File: src/rtl/uart_rx_frame.sv
// rtl/uart_rx_frame.sv - parametrised 16x-oversampling UART receiver with valid/ready word output
// Optional feature macro: UART_RX_MAJORITY_EN (2-of-3 majority of rxs at ticks 7, 8 and 9).
module uart_rx_frame #(
    parameter int F         = 8000000,
    parameter int BAUD      = 115200,
    parameter int DATA_BITS = 8,
    parameter int PARITY    = 0,
    parameter int STOP_BITS = 1
) (
    input  logic                 clk,
    input  logic                 rst,
    input  logic                 rx,
    output logic [DATA_BITS-1:0] data_out,
    output logic                 valid,
    input  logic                 ready,
    output logic                 parity_err,
    output logic                 frame_err,
    output logic                 overrun,
    output logic                 busy
);
    localparam int DIV   = (F + BAUD * 8) / (BAUD * 16);
    localparam int DIV_W = (DIV > 1) ? $clog2(DIV) : 1;
    localparam logic STOP_LAST = (STOP_BITS == 2) ? 1'b1 : 1'b0;

    generate
        if (DIV < 1) begin : g_div_check
            $error("uart_rx_frame: F / (BAUD*16) rounds to less than 1");
        end
        if (DATA_BITS < 5 || DATA_BITS > 9) begin : g_bits_check
            $error("uart_rx_frame: DATA_BITS must be 5..9");
        end
        if (STOP_BITS != 1 && STOP_BITS != 2) begin : g_stop_check
            $error("uart_rx_frame: STOP_BITS must be 1 or 2");
        end
    endgenerate

    typedef enum logic [2:0] {IDLE, START, DATA, PAR, STOP} state_t;

    state_t               state;
    logic                 rx_meta, rxs, rxs_prev;
    logic [DIV_W-1:0]     div_cnt;
    logic [3:0]           samp_cnt;
    logic [3:0]           bit_idx;
    logic                 stop_idx;
    logic [DATA_BITS-1:0] shreg;
    logic                 par_bad, stop_bad;
    logic                 tick, sample_now, bit_val, start_det, exp_par;

`ifdef UART_RX_MAJORITY_EN
    // Decision waits for the tick that ends bit-time 9 so all three samples exist.
    localparam logic [3:0] DEC_CNT = 4'd8;
    logic s7, s8;

    always_ff @(posedge clk or negedge rst) begin
        if (!rst) begin
            s7 <= 1'b1;
            s8 <= 1'b1;
        end else if (tick) begin
            if (samp_cnt == 4'd6) s7 <= rxs;
            if (samp_cnt == 4'd7) s8 <= rxs;
        end
    end

    assign bit_val = (s7 & s8) | (s7 & rxs) | (s8 & rxs);
`else
    localparam logic [3:0] DEC_CNT = 4'd7;
    assign bit_val = rxs;
`endif

    // samp_cnt holds the number of ticks seen in the current bit; the tick that makes it 8 samples.
    assign tick       = (div_cnt == DIV_W'(DIV - 1));
    assign sample_now = tick && (samp_cnt == DEC_CNT);
    assign start_det  = (state == IDLE) && rxs_prev && !rxs;
    assign exp_par    = (PARITY == 2) ? ^shreg : ~^shreg;

    always_ff @(posedge clk or negedge rst) begin
        if (!rst) begin
            div_cnt  <= '0;
            samp_cnt <= '0;
        end else if (start_det) begin
            div_cnt  <= '0;
            samp_cnt <= '0;
        end else if (tick) begin
            div_cnt  <= '0;
            samp_cnt <= samp_cnt + 4'd1;
        end else begin
            div_cnt  <= div_cnt + 1'b1;
        end
    end

    always_ff @(posedge clk or negedge rst) begin
        if (!rst) begin
            rx_meta    <= 1'b1;
            rxs        <= 1'b1;
            rxs_prev   <= 1'b1;
            state      <= IDLE;
            bit_idx    <= '0;
            stop_idx   <= 1'b0;
            shreg      <= '0;
            par_bad    <= 1'b0;
            stop_bad   <= 1'b0;
            data_out   <= '0;
            valid      <= 1'b0;
            parity_err <= 1'b0;
            frame_err  <= 1'b0;
            overrun    <= 1'b0;
            busy       <= 1'b0;
        end else begin
            rx_meta  <= rx;
            rxs      <= rx_meta;
            rxs_prev <= rxs;

            // A drop needs !ready, so it can never coincide with this accept.
            if (valid && ready) begin
                valid   <= 1'b0;
                overrun <= 1'b0;
            end

            case (state)
                IDLE: begin
                    if (start_det) begin
                        state <= START;
                        busy  <= 1'b1;
                    end
                end
                START: begin
                    if (sample_now) begin
                        if (bit_val) begin
                            state <= IDLE;
                            busy  <= 1'b0;
                        end else begin
                            state    <= DATA;
                            bit_idx  <= '0;
                            stop_idx <= 1'b0;
                            par_bad  <= 1'b0;
                            stop_bad <= 1'b0;
                        end
                    end
                end
                DATA: begin
                    if (sample_now) begin
                        shreg <= {bit_val, shreg[DATA_BITS-1:1]};
                        if (bit_idx == 4'(DATA_BITS - 1)) begin
                            state <= (PARITY != 0) ? PAR : STOP;
                        end else begin
                            bit_idx <= bit_idx + 4'd1;
                        end
                    end
                end
                PAR: begin
                    if (sample_now) begin
                        par_bad <= (bit_val != exp_par);
                        state   <= STOP;
                    end
                end
                STOP: begin
                    if (sample_now) begin
                        if (stop_idx == STOP_LAST) begin
                            state <= IDLE;
                            busy  <= 1'b0;
                            if (!valid || ready) begin
                                data_out   <= shreg;
                                parity_err <= par_bad;
                                frame_err  <= stop_bad | ~bit_val;
                                valid      <= 1'b1;
                            end else begin
                                overrun <= 1'b1;
                            end
                        end else begin
                            stop_bad <= stop_bad | ~bit_val;
                            stop_idx <= 1'b1;
                        end
                    end
                end
                default: begin
                    state <= IDLE;
                    busy  <= 1'b0;
                end
            endcase
        end
    end
endmodule

File: config.mk
export PLATFORM = ihp-sg13g2
export DESIGN_NAME = uart_rx_frame
export DESIGN_NICKNAME = d
export VERILOG_FILES = /design/src/rtl/uart_rx_frame.sv
export SDC_FILE = /design/constraint.sdc
export NUM_CORES = 1
export LEC_CHECK = 0
export ABC_AREA = 1
export CAP_MARGIN = 30
export CORE_ASPECT_RATIO = 0.75
export CORE_MARGIN = 24
export CORE_UTILIZATION = 55
export DETAILED_ROUTE_END_ITERATION = 10
export DONT_BUFFER_PORTS = 1
export GPL_TIMING_DRIVEN = 0
export PLACE_DENSITY = 0.74
export SETUP_SLACK_MARGIN = 0.15
export SYNTH_ARGS = -nofsm -noshare
export SYNTH_HDL_FRONTEND = slang
export SYNTH_SLANG_ARGS = --single-unit
File: constraint.sdc
create_clock -name clk -period 1.1 [get_ports clk]
set_input_delay 0.055 -clock clk [delete_from_list [all_inputs] [get_ports clk]]
set_output_delay 0.055 -clock clk [all_outputs]
set_load 0.005 [all_outputs]
Word level (Yosys, flattened, before mapping)
Index checks and enable logic that the tools add are counted.

Register bits after elaboration: 40. Bits of input ports: 4.

Add/subtract/negate cells: 3. Equality and inequality tests: 19. Muxes and demuxes: 44. Bitwise operators: 4. Reductions and logical operators: 22.

Operators by type and width (count): 4-bit two-way mux (6); 1-bit two-way mux (22); 2-bit != test (second input constant) (11); 3-bit two-way mux (7); 3-bit case mux with 5 select lines (1); 4-bit AND reduction (3); 5-bit AND reduction (2); 4-bit by 1-bit adder with 4-bit output (second input constant) (2); 4-bit by 3-bit equality test with 1-bit output (second input constant) (2); 4-bit case mux with 2 select lines (1); 2-bit nonzero test (4); 8-bit XNOR reduction (1); 7-bit AND reduction (1); 3-bit by 2-bit equality test with 1-bit output (second input constant) (2); 2-bit two-way mux (3); 1-bit case mux with 2 select lines (3); 6-bit AND reduction (1); 1-bit logical AND (4); 1-bit case mux with 4 select lines (1); 3-bit by 1-bit equality test with 1-bit output (second input constant) (1); 3-bit equality test (second input constant) (1); 3-bit logical NOT (1); 1-bit NOT (3); 2-bit by 1-bit adder with 2-bit output (second input constant) (1); other kinds (7) (8).

Longest topological paths before layout
Gate-level depths: netlist (run 1).

Depth in word-level cells: 6. Depth in mapped cells: 9. Mapped depth without buffers: 9.

Worst setup path after synthesis (run 1)
Ideal clock, no wire load.

Path type: reg2reg. Start: register samp_cnt[0]. End: register frame_err. Arrival time: 0.809 ns. Data required time: 0.973 ns. Setup slack: 0.164 ns. Stages on the path, launching flop included: 9. Path buffers: 2. Clock period less this slack: 0.936 ns. Cells stage by stage: dfrbpq_1 -> nand2_2 -> nor3_2 -> nand2_2 -> inv_4 -> nand3_1 -> buf_4 -> buf_16 -> o21ai_1.

Cells in the longest elaborated chain, start to end: 3.

RTL lines: start, declared (line 42) `logic [3:0] samp_cnt;`; start signal, assigned (line 85) `samp_cnt <= samp_cnt + 4'd1;`; 4-bit by 3-bit equality test with 1-bit output (line 72) `assign sample_now = tick && (samp_cnt == DEC_CNT);`; 1-bit logical AND (line 72); 4-bit AND reduction (no source line); end signal, assigned (line 164) `frame_err <= stop_bad | ~bit_val;`; end, declared (line 17) `output logic frame_err,`.

Every way passes these cells. A chain may end at the register's enable or synchronous reset.

Worst setup path after layout (run 1)
Start: register state[0]. End: register bit_idx[1].

Cells in the longest elaborated chain, start to end: 3. Elaborated cells on any way between the ends: 9. Classes of those cells: eq/ne: 6; mux: 1; reduce/logical: 2.

RTL lines: start, declared (line 39) `state_t state;`; start signal, assigned (line 144) `state <= (PARITY != 0) ? PAR : STOP;`; 3-bit by 2-bit equality test with 1-bit output / 3-bit by 1-bit equality test with 1-bit output (equally long branches) (line 119) `case (state)`; 2-bit != test (no source line) / 2-bit nonzero test (equally long branches); 5-bit AND reduction (no source line); end signal, assigned (line 146) `bit_idx <= bit_idx + 4'd1;`; end, declared (line 43) `logic [3:0] bit_idx;`.

Parallel ways exist; a longest one is shown, timed or not.

==> impl_metrics.ini, run 1 <==
[placement]
place.gp.congestion = 0.476
dpl-instance-area_sq_mm = 0.00320
dp_hpwl_um = 3150
placedCellCount = 186
io_buffer_count = 0

[layout]
final_nets = 232
share_of_cells_above_drive_strength_1_pct = 26.4
layout.cells.non_filler = 227
layout-area-overhead-vs-synth_pct = 22.1
diodes_inserted = 0
layout_commonest_cell = sg13g2_nand2_1
final_cell_area_sq_mm = 0.00389
final_cell_mix = 36 x sg13g2_nand2_1, 35 x sg13g2_dfrbpq_1, 19 x sg13g2_o21ai_1, 19 x sg13g2_buf_1, 17 x sg13g2_inv_1
finalCoreUtilization_pct = 73.6

[floorplan]
well_tap_count = 0
coreArea_sq_mm = 0.00528
core.rowCount = 16
dieArea_sq_mm = 0.0155
die_height_um = 114
io_pins = 17
initial_utilization_pct = 60.2
floorplan.die.width_um = 136

[yosys]
synth.distinct_cells = 24
syn-instance-count = 183
synth-seq-cells = 39
post_synth.cell_area_avg_sq_um = 17.4
proportion_of_synthesized_chip_area_in_sequential_cells_pct = 60.0
netlist_area_sq_mm = 0.00318
net_count_synth = 187
synthesis.yosys.warnings = 1

[drt]
drc_violation_count_after_routing = 0
avgRoutedWirePerCell_um = 23.4
antenna_violating_nets_post_route = 0
routed-wl-metal3_um = 2420
drtPass1Iterations = 4
detail_route.vias_per_cell = 6.07
metal4RoutedLength_um = 210
routed_wirelength_um = 5320
via_count = 1378
dr.max_layer_used = Metal4
drt_iter0_markers = 125
drt-metal2-wl_um = 2690

[worst_setup_path]
start_kind = flop
timing.critical_path.fanout_max = 5
r2r-start = state[0]
worstSetupStartpoint = state[0]
critPathRequiredTime_ns = 1.20
setup.worst_path.class = flop to flop
cp_data_arrival_time_ns = 1.23
endpoint_kind = flop

[worst_hold_path]
hold_path.class = primary input to async pin

[flow_run]
drv_cap = 0

[timing]
maxClockFrequency_ghz = 0.888
timing.final.hold_violations = 0
max_transition_margin_pct = 93.1
fin_hold_ws_ns = 0.0409
timing.final.ws_setup_ns = -0.0259
tightest_slew_ns = 0.174
report.final.slew_viol_count = 0
setup_repair_after_global_routing_missed_its_margin = yes
final_min_period_over_clock_period_pct = 102
clock_skew_ns = 0.00565
drv_fanout = 1
setup-violations-final = 3
fin_crit_ns = 1.13

[outcome]
failing_checks = max-fanout violations, negative setup slack
run_status = finished, violations left

[clock_tree]
ctsRootBufferMaster = sg13g2_buf_4
clock_latency_ns = 0.22
numCtsBuffers = 9
clk_path_buf_depth = 2
clock_pin_slew_worst_setup_and_hold_paths_ns = 0.04
clock-sinks = 39
cts.htree.levels = 3
tritoncts = done

[global_route]
gr-usage-all-layers_pct = 4.84
first_pass_grt_wire_length_um = 8270
number_of_global_route_vias_before_repair = 1351
grt_start_max_net_pins = 40
initial_antenna_violation_count = 0
grt_overflow_total = 0

[pwr]
leakage_uw = 0.116
power.density_cell_area_mw_per_mm2 = 859
ir_worst_vdd_uv = 4570
==> cell usage after synthesis, drive strengths merged <==
library cell / number / area share (%)
dfrbpq: 39 / 60
buf: 3 / 2.2
nand3: 7 / 2.0
a21oi: 6 / 1.7
nand2b: 5 / 1.4
xnor2: 4 / 1.8
nor2b: 3 / 0.86
nor3: 9 / 2.8
or2: 1 / 0.29
a22oi: 2 / 0.68
nor2: 11 / 2.6
mux2: 2 / 1.3
o21ai: 19 / 5.4
inv: 21 / 3.9
nand2: 47 / 11
xor2: 3 / 1.4
nand3b: 1 / 0.40
==> power breakdown <==
group / switching [uW] / total [uW] / internal (uW)
logic: 289 / 502 / 213
registers: 86.0 / 2230 / 2140
clock network: 311 / 613 / 302
==> logic make-up (layout without fill, tap and decap cells) <==
kind of cell,Yosys count,after routing,synth area share (%)
simple gates,84,84,21.7
flops,39,39,60.0
compound gates,27,27,7.81
buf+inv,24,68,6.04
xor+xnor,7,7,3.19
mux,2,2,1.25
==> critical path, stage by stage (launching register included) <==
cell and delay (ns):
sg13g2_dfrbpq_1 0.25, sg13g2_inv_1 0.10, sg13g2_nor3_2 0.15, sg13g2_nand2_1 0.13
sg13g2_nand2_1 0.08, sg13g2_nand2_2 0.11, sg13g2_inv_2 0.06, sg13g2_a21oi_2 0.06
sg13g2_nor2_1 0.06
==> worst paths after layout <==
check,to,slack [ns],cells after the start
setup reg to reg,bit_idx[1],-0.03,8
hold reg to reg,bit_val,0.20,0
min in group clk,bit_val,0.20,0
max in group asynchronous,data_out[0],1.03,1
setup / recovery,bit_idx[1],-0.03,8
hold / removal,samp_cnt[2],0.04,1
==> per-stage QoR <==
| stage | setup slack (ns) | power [uW] | setup TNS (ns) |
|---|---|---|---|
| floorplan | 0.164 | 2480 | 0 |
| detailed placement | -0.332 | 2550 | -2.56 |
| global route | -0.0983 | 3460 | -1.46 |
| CTS | -0.00293 | 3240 | -0.00293 |
| finish | -0.0259 | 3340 | -0.0581 |
| global placement | 0.0616 | 2530 | 0 |
==> registers in the layout, indices dropped and copies added (netlist names) <==
register    cells
bit_idx         4
bit_val         1
busy            1
data_out        8
div_cnt         2
frame_err       1
overrun         1
par_bad         1
parity_err      1
rx_meta         1
rxs_prev        1
samp_cnt        4
shreg           8
state           3
stop_bad        1
valid           1
==> routing by layer <==
metal	GRT usage [%]	vias up
Metal3	8.09	41
Metal2	11.7	631
Metal4	0	0
Metal5	0	-
Metal1	-	706
==> final cells by class <==
| type | instances | area, sq um |
|---|---|---|
| timing repair buffer | 34 | 461 |
| clock buffer | 9 | 131 |
| inverter | 21 | 127 |
| multi-input combinational | 120 | 1160 |
| buffer | 3 | 83.5 |
| fill | 218 | 1400 |
| clock inverter | 1 | 5.44 |
| sequential | 39 | 1920 |
==> what timing repair did <==
item / 4_1_cts / 5_1_grt
hold buffers: 2 / 1
gates resized for setup: 25 / 18
setup buffers: 24 / 4
hold endpoints to repair: 42 / 39
setup endpoints to repair: 26 / 32
pin swaps: 13 / 13
(Power assumes the default switching activity.)
==> run 2, diff against run 1 <==
--- a/config.mk
+++ b/config.mk
@@ -8,7 +8,7 @@
 export ABC_AREA = 1
 export CAP_MARGIN = 30
 export CORE_ASPECT_RATIO = 0.75
-export CORE_MARGIN = 24
+export CORE_MARGIN = 22
 export CORE_UTILIZATION = 55
 export DETAILED_ROUTE_END_ITERATION = 10
 export DONT_BUFFER_PORTS = 1
==> run 2 against run 1 <==
Against the previous run: the run still ends with max-fanout violations, negative setup slack unresolved; highest routed layer unchanged; register-to-register slack hardly changed; setup slack better by 0.0014 ns; largest power group unchanged; sequential power hardly changed; clock skew is 0.0022 ns lower; sequential share of layout area is 1.2 points lower; global-route usage is 0.36 points higher; non-clock buffer count is 3 higher.
==> impl_metrics.ini, run 2 (synthesis results as in run 1) <==
[worst_hold_path]
hold_path.class = primary input to async pin

[clock_tree]
clk_path_buf_depth = 2
ctsRootBufferMaster = sg13g2_buf_4
numCtsBuffers = 9
cts.htree.levels = 3
clock-sinks = 39
clock_latency_ns = 0.22
clock_pin_slew_worst_setup_and_hold_paths_ns = 0.04
tritoncts = done

[flow_run]
drv_cap = 0

[pwr]
leakage_uw = 0.134
power.internal_uw = 2660
power_uw = 3330
power.share.combinational_pct = 15.1
ir_worst_vdd_uv = 8860
clkPwrFrac_pct = 18.0
power.density_cell_area_mw_per_mm2 = 836
power_frac_seq_pct = 66.9
switching_power_uw = 667
netSwitchingFraction_pct = 20.0

[layout]
multi_input_comb_area_sq_mm = 0.00117
diodes_inserted = 0
layout_commonest_cell = sg13g2_dfrbpq_1
largestRegisters = data_out (8), shreg (8)
final_cell_mix = 34 x sg13g2_dfrbpq_1, 33 x sg13g2_nand2_1, 20 x sg13g2_buf_1, 19 x sg13g2_o21ai_1, 18 x sg13g2_inv_1
nFillCells = 240
final_nets = 235
share_of_cells_above_drive_strength_1_pct = 28.3
final_cell_area_sq_mm = 0.00398
layout-area-overhead-vs-synth_pct = 25.2
seq_area_sq_mm = 0.00192

[outcome]
run_status = finished, violations left
failing_checks = max-fanout violations, negative setup slack

[worst_setup_path]
top_cell_by_count_worst_path = sg13g2_buf_1
setup.worst_path.class = flop to flop
start_kind = flop
timing.critical_path.fanout_max = 3
crit_chain = nand2_2 > buf_1 > buf_1 > buf_2 > buf_2 > buf_1 > buf_1 > buf_1 > nor2_2 > nand2_2 > nand2_2 > a21oi_2
critPathRequiredTime_ns = 1.20
cpPeakStageDelay_ns = 0.19
critPathSlowestCell = sg13g2_dfrbpq_2
endpoint_kind = flop
crit_buf_inv = 7
critical-path-top-delay-family = buffers and inverters
cp_data_arrival_time_ns = 1.23

[drt]
antenna_violating_nets_post_route = 0
drc_violation_count_after_routing = 0
via_count = 1351
routed_wirelength_um = 5330
drt_iter0_markers = 78
detail_route.vias_per_cell = 5.87
drtPass1Iterations = 4
avgRoutedWirePerCell_um = 23.2

[global_route]
initial_antenna_violation_count = 0
first_pass_grt_wire_length_um = 8310
number_of_global_route_vias_before_repair = 1316
grt_overflow_total = 0
gr-usage-all-layers_pct = 5.20
grt_start_max_net_pins = 40

[timing]
drv_fanout = 1
maxClockFrequency_ghz = 0.889
setup-violations-final = 7
max_transition_margin_pct = 92.7
setup_repair_after_global_routing_missed_its_margin = yes
timing.final.hold_violations = 0
final_min_period_over_clock_period_pct = 102
report.final.slew_viol_count = 0
clock_skew_ns = 0.00343
timing.final.ws_setup_ns = -0.0244
fin_crit_ns = 1.12
setup_tns_ns = -0.0791
tightest_slew_ns = 0.182

[floorplan]
coreArea_sq_mm = 0.00561
die_height_um = 110
initial_utilization_pct = 56.7
floorplan.die.width_um = 132
dieArea_sq_mm = 0.0145
well_tap_count = 0
io_pins = 17
core.rowCount = 17

[placement]
place.gp.congestion = 0.497
io_buffer_count = 0
dpl-instance-area_sq_mm = 0.00320
dp_hpwl_um = 3300
-- run 2: per-stage QoR --
stage	instances	util, %	setup WS [ns]	hold WS, ns
floorplan	183	-	0.164	0.106
global placement	183	56.7	0.0605	0.107
detailed placement	186	57.1	-0.350	0.109
CTS	217	65.4	-0.0141	-0.0619
global route	230	71.0	-0.0913	0.00174
finish	230	71.0	-0.0244	0.0430
-- run 2: what timing repair did --
action,CTS,global route
hold buffers,2,1
endpoints found under the setup margin,27,34
gates resized for setup,23,32
pin swaps,10,15
cloned,0,0
endpoints found under the hold margin,42,39
setup buffers,19,12
-- run 2: final timing paths --
kind,start,to,slack [ns],cells after the start
max reg2reg,samp_cnt[1],samp_cnt[3],-0.02,12
max,samp_cnt[1],samp_cnt[3],-0.02,12
max in group asynchronous,rst,frame_err,1.02,1
min reg2reg,rx_meta,bit_val,0.20,0
min,rst,data_out[6],0.04,1
min in group clk,rx_meta,bit_val,0.20,0
-- run 2: per-layer routing --
layer,wire [um],vias to the layer above,track usage [%]
Metal2,2950,606,13.6
Metal3,2250,29,7.93
Metal1,-,716,-
Metal4,126,0,0
Metal5,0,-,0
-- run 2: cell type report --
cell class	count	area share (%)
Buffer	3	1.73
Clock buffer	9	3.28
Clock inverter	1	0.137
Inverter	21	3.14
Multi-Input combinational cell	120	29.5
Sequential cell	39	48.2
Timing Repair Buffer	37	14.1
-- run 2: power groups by stage --
stage | Sequential, uW | Clock [uW] | Combinational (uW)
2_1_floorplan | 2210 | 0 | 262
3_3_place_gp | 2230 | 0 | 295
3_5_place_dp | 2240 | 0 | 321
4_1_cts | 2220 | 616 | 383
5_1_grt | 2240 | 673 | 562
6_report | 2230 | 600 | 503
==> run 3, diff against run 2 <==
--- a/config.mk
+++ b/config.mk
@@ -9,11 +9,10 @@
 export CAP_MARGIN = 30
 export CORE_ASPECT_RATIO = 0.75
 export CORE_MARGIN = 22
-export CORE_UTILIZATION = 55
+export CORE_UTILIZATION = 25
 export DETAILED_ROUTE_END_ITERATION = 10
 export DONT_BUFFER_PORTS = 1
 export GPL_TIMING_DRIVEN = 0
-export PLACE_DENSITY = 0.74
 export SETUP_SLACK_MARGIN = 0.15
 export SYNTH_ARGS = -nofsm -noshare
 export SYNTH_HDL_FRONTEND = slang
==> run 3 against run 2 <==
Against the previous run: the flow finishes with violations (max-fanout violations); clock power increased by 3%; cell area decreased by 3.3%; die area increased by 70%; non-clock buffer count decreased by 3; sequential share of layout area increased by 1.7 points; flip-flop and latch count unchanged; hold slack about the same; critical path type unchanged; critical endpoint is now bit_idx[0]; largest power group unchanged.
==> impl_metrics.ini, run 3 (synthesis results as in run 1) <==
[global_route]
gr-usage-all-layers_pct = 2.99
number_of_global_route_vias_before_repair = 1302
grt_start_max_net_pins = 40
grt_overflow_total = 0
initial_antenna_violation_count = 0
first_pass_grt_wire_length_um = 8110

[clock_tree]
clock_pin_slew_worst_setup_and_hold_paths_ns = 0.05
cts.htree.levels = 3
clock-sinks = 39
tritoncts = done
numCtsBuffers = 9
ctsRootBufferMaster = sg13g2_buf_4
clk_path_buf_depth = 2
clock_latency_ns = 0.23

[drt]
drt-metal2-wl_um = 2890
drc_violation_count_after_routing = 0
avgRoutedWirePerCell_um = 23.8
via_count = 1325
metal4RoutedLength_um = 57
dr.max_layer_used = Metal4
routed-wl-metal3_um = 2460
detail_route.vias_per_cell = 5.84
drt_iter0_markers = 31
drtPass1Iterations = 4
antenna_violating_nets_post_route = 0
routed_wirelength_um = 5410

[layout]
layout-area-overhead-vs-synth_pct = 21.1
largestRegisters = data_out (8), shreg (8)
final_cell_area_sq_mm = 0.00385
diodes_inserted = 0
layout_commonest_cell = sg13g2_nand2_1
final_nets = 232
layout.cells.non_filler = 227
share_of_cells_above_drive_strength_1_pct = 24.2
final_cell_mix = 38 x sg13g2_nand2_1, 33 x sg13g2_dfrbpq_1, 19 x sg13g2_o21ai_1, 19 x sg13g2_buf_1, 18 x sg13g2_inv_1

[timing]
setup_tns_ns = 0
clock_skew_ns = 0.0101
setup_repair_after_global_routing_missed_its_margin = yes
drv_fanout = 1
fin_crit_ns = 1.08
maxClockFrequency_ghz = 0.926
report.final.slew_viol_count = 0
tightest_slew_ns = 0.177
timing.final.hold_violations = 0
final_min_period_over_clock_period_pct = 98.1
max_transition_margin_pct = 92.9
setup-violations-final = 0

[pwr]
leakage_uw = 0.547
power.density_cell_area_mw_per_mm2 = 858
ir_worst_vdd_uv = 5930

[worst_setup_path]
start_kind = flop
timing.critical_path.fanout_max = 5
cp_data_arrival_time_ns = 1.18
worstSetupStartpoint = samp_cnt[2]
r2r_end = bit_idx[0]
ff2ff_path_depth = 10
r2r-start = samp_cnt[2]
worstSetupEndpoint = bit_idx[0]
endpoint_kind = flop
regToRegSetupSlack_ns = 0.02
critPathRequiredTime_ns = 1.20
setup.worst_path.class = flop to flop

[floorplan]
initial_utilization_pct = 25.9
die_height_um = 142
dieArea_sq_mm = 0.0247
well_tap_count = 0
floorplan.die.width_um = 174
io_pins = 17
coreArea_sq_mm = 0.0123
core.rowCount = 25

[worst_hold_path]
hold_path.class = primary input to async pin

[placement]
placedCellCount = 186
io_buffer_count = 0
dpl-instance-area_sq_mm = 0.00320
dp_hpwl_um = 3460
place.gp.congestion = 0.488

[flow_run]
drv_cap = 0

[outcome]
failing_checks = max-fanout violations
run_status = finished, violations left
==> run 3: cell count changes in the layout (fill, tap and decap cells not counted) <==
cell             delta
sg13g2_buf_4        +2
sg13g2_dfrbpq_2     +1
sg13g2_nand2_1      +5
sg13g2_dfrbpq_1     -1
sg13g2_a21oi_2      -1
sg13g2_buf_8        -3
sg13g2_nand2_2      -5
sg13g2_buf_16       -1
sg13g2_buf_1        -1
sg13g2_nor3_1       +1
sg13g2_a21oi_1      +1
sg13g2_nor2_1       +2
sg13g2_nor3_2       -1
sg13g2_nor2_2       -2
==> run 3: layout make-up <==
class	instances	area (sq um)
Buffer	3	83.5
Clock buffer	9	131
Clock inverter	1	5.44
Fill cell	815	8440
Inverter	21	125
Multi-Input combinational cell	120	1140
Sequential cell	39	1920
Timing Repair Buffer	34	452
==> run 3: through the flow <==
stage	total power [uW]	setup slack (ns)	hold WS (ns)	util, %
finish	3310	0.0204	0.0429	31.4
global route	3430	-0.0523	0.0289	31.4
CTS	3200	-0.0364	-0.0543	29.4
global placement	2540	0.0407	0.109	25.9
floorplan	2480	0.164	0.106	-
detailed placement	2550	-0.374	0.115	26.1
==> run 3: critical path, stage by stage, from the launching register on <==
cell             delay (ns)
sg13g2_dfrbpq_2        0.19
sg13g2_inv_1           0.04
sg13g2_nor3_2          0.10
sg13g2_nand2_2         0.09
sg13g2_buf_1           0.09
sg13g2_buf_4           0.09
sg13g2_o21ai_1         0.06
sg13g2_nand2_2         0.12
sg13g2_buf_1           0.10
sg13g2_nand2_1         0.04
sg13g2_o21ai_1         0.04
==> run 3: worst min path at each step <==
stage	endpoint	slack [ns]	startpoint
3_5_place_dp	rx_meta	0.11	rx
6_report	rxs_prev	0.04	rst
4_1_cts	data_out[6]	-0.05	rst
5_1_grt	data_out[5]	0.03	rst
3_3_place_gp	rx_meta	0.11	rx
2_1_floorplan	rx_meta	0.11	rx
==> run 3: power breakdown <==
part / switching [uW] / internal (uW)
clock network: 313 / 302
registers: 83.0 / 2140
logic: 260 / 202
==> run 3: layer usage <==
layer   vias to the layer above  track usage, %
Metal1                      713               -
Metal3                       17            5.00
Metal4                        0          0.0189
Metal5                        -               0
Metal2                      595            7.22
==> run 3: what timing repair did <==
item	CTS	global route
pin swaps	9	13
hold buffers	2	1
gates resized for setup	21	20
setup buffers	14	14
endpoints found under the setup margin	26	36
hold endpoints to repair	42	39
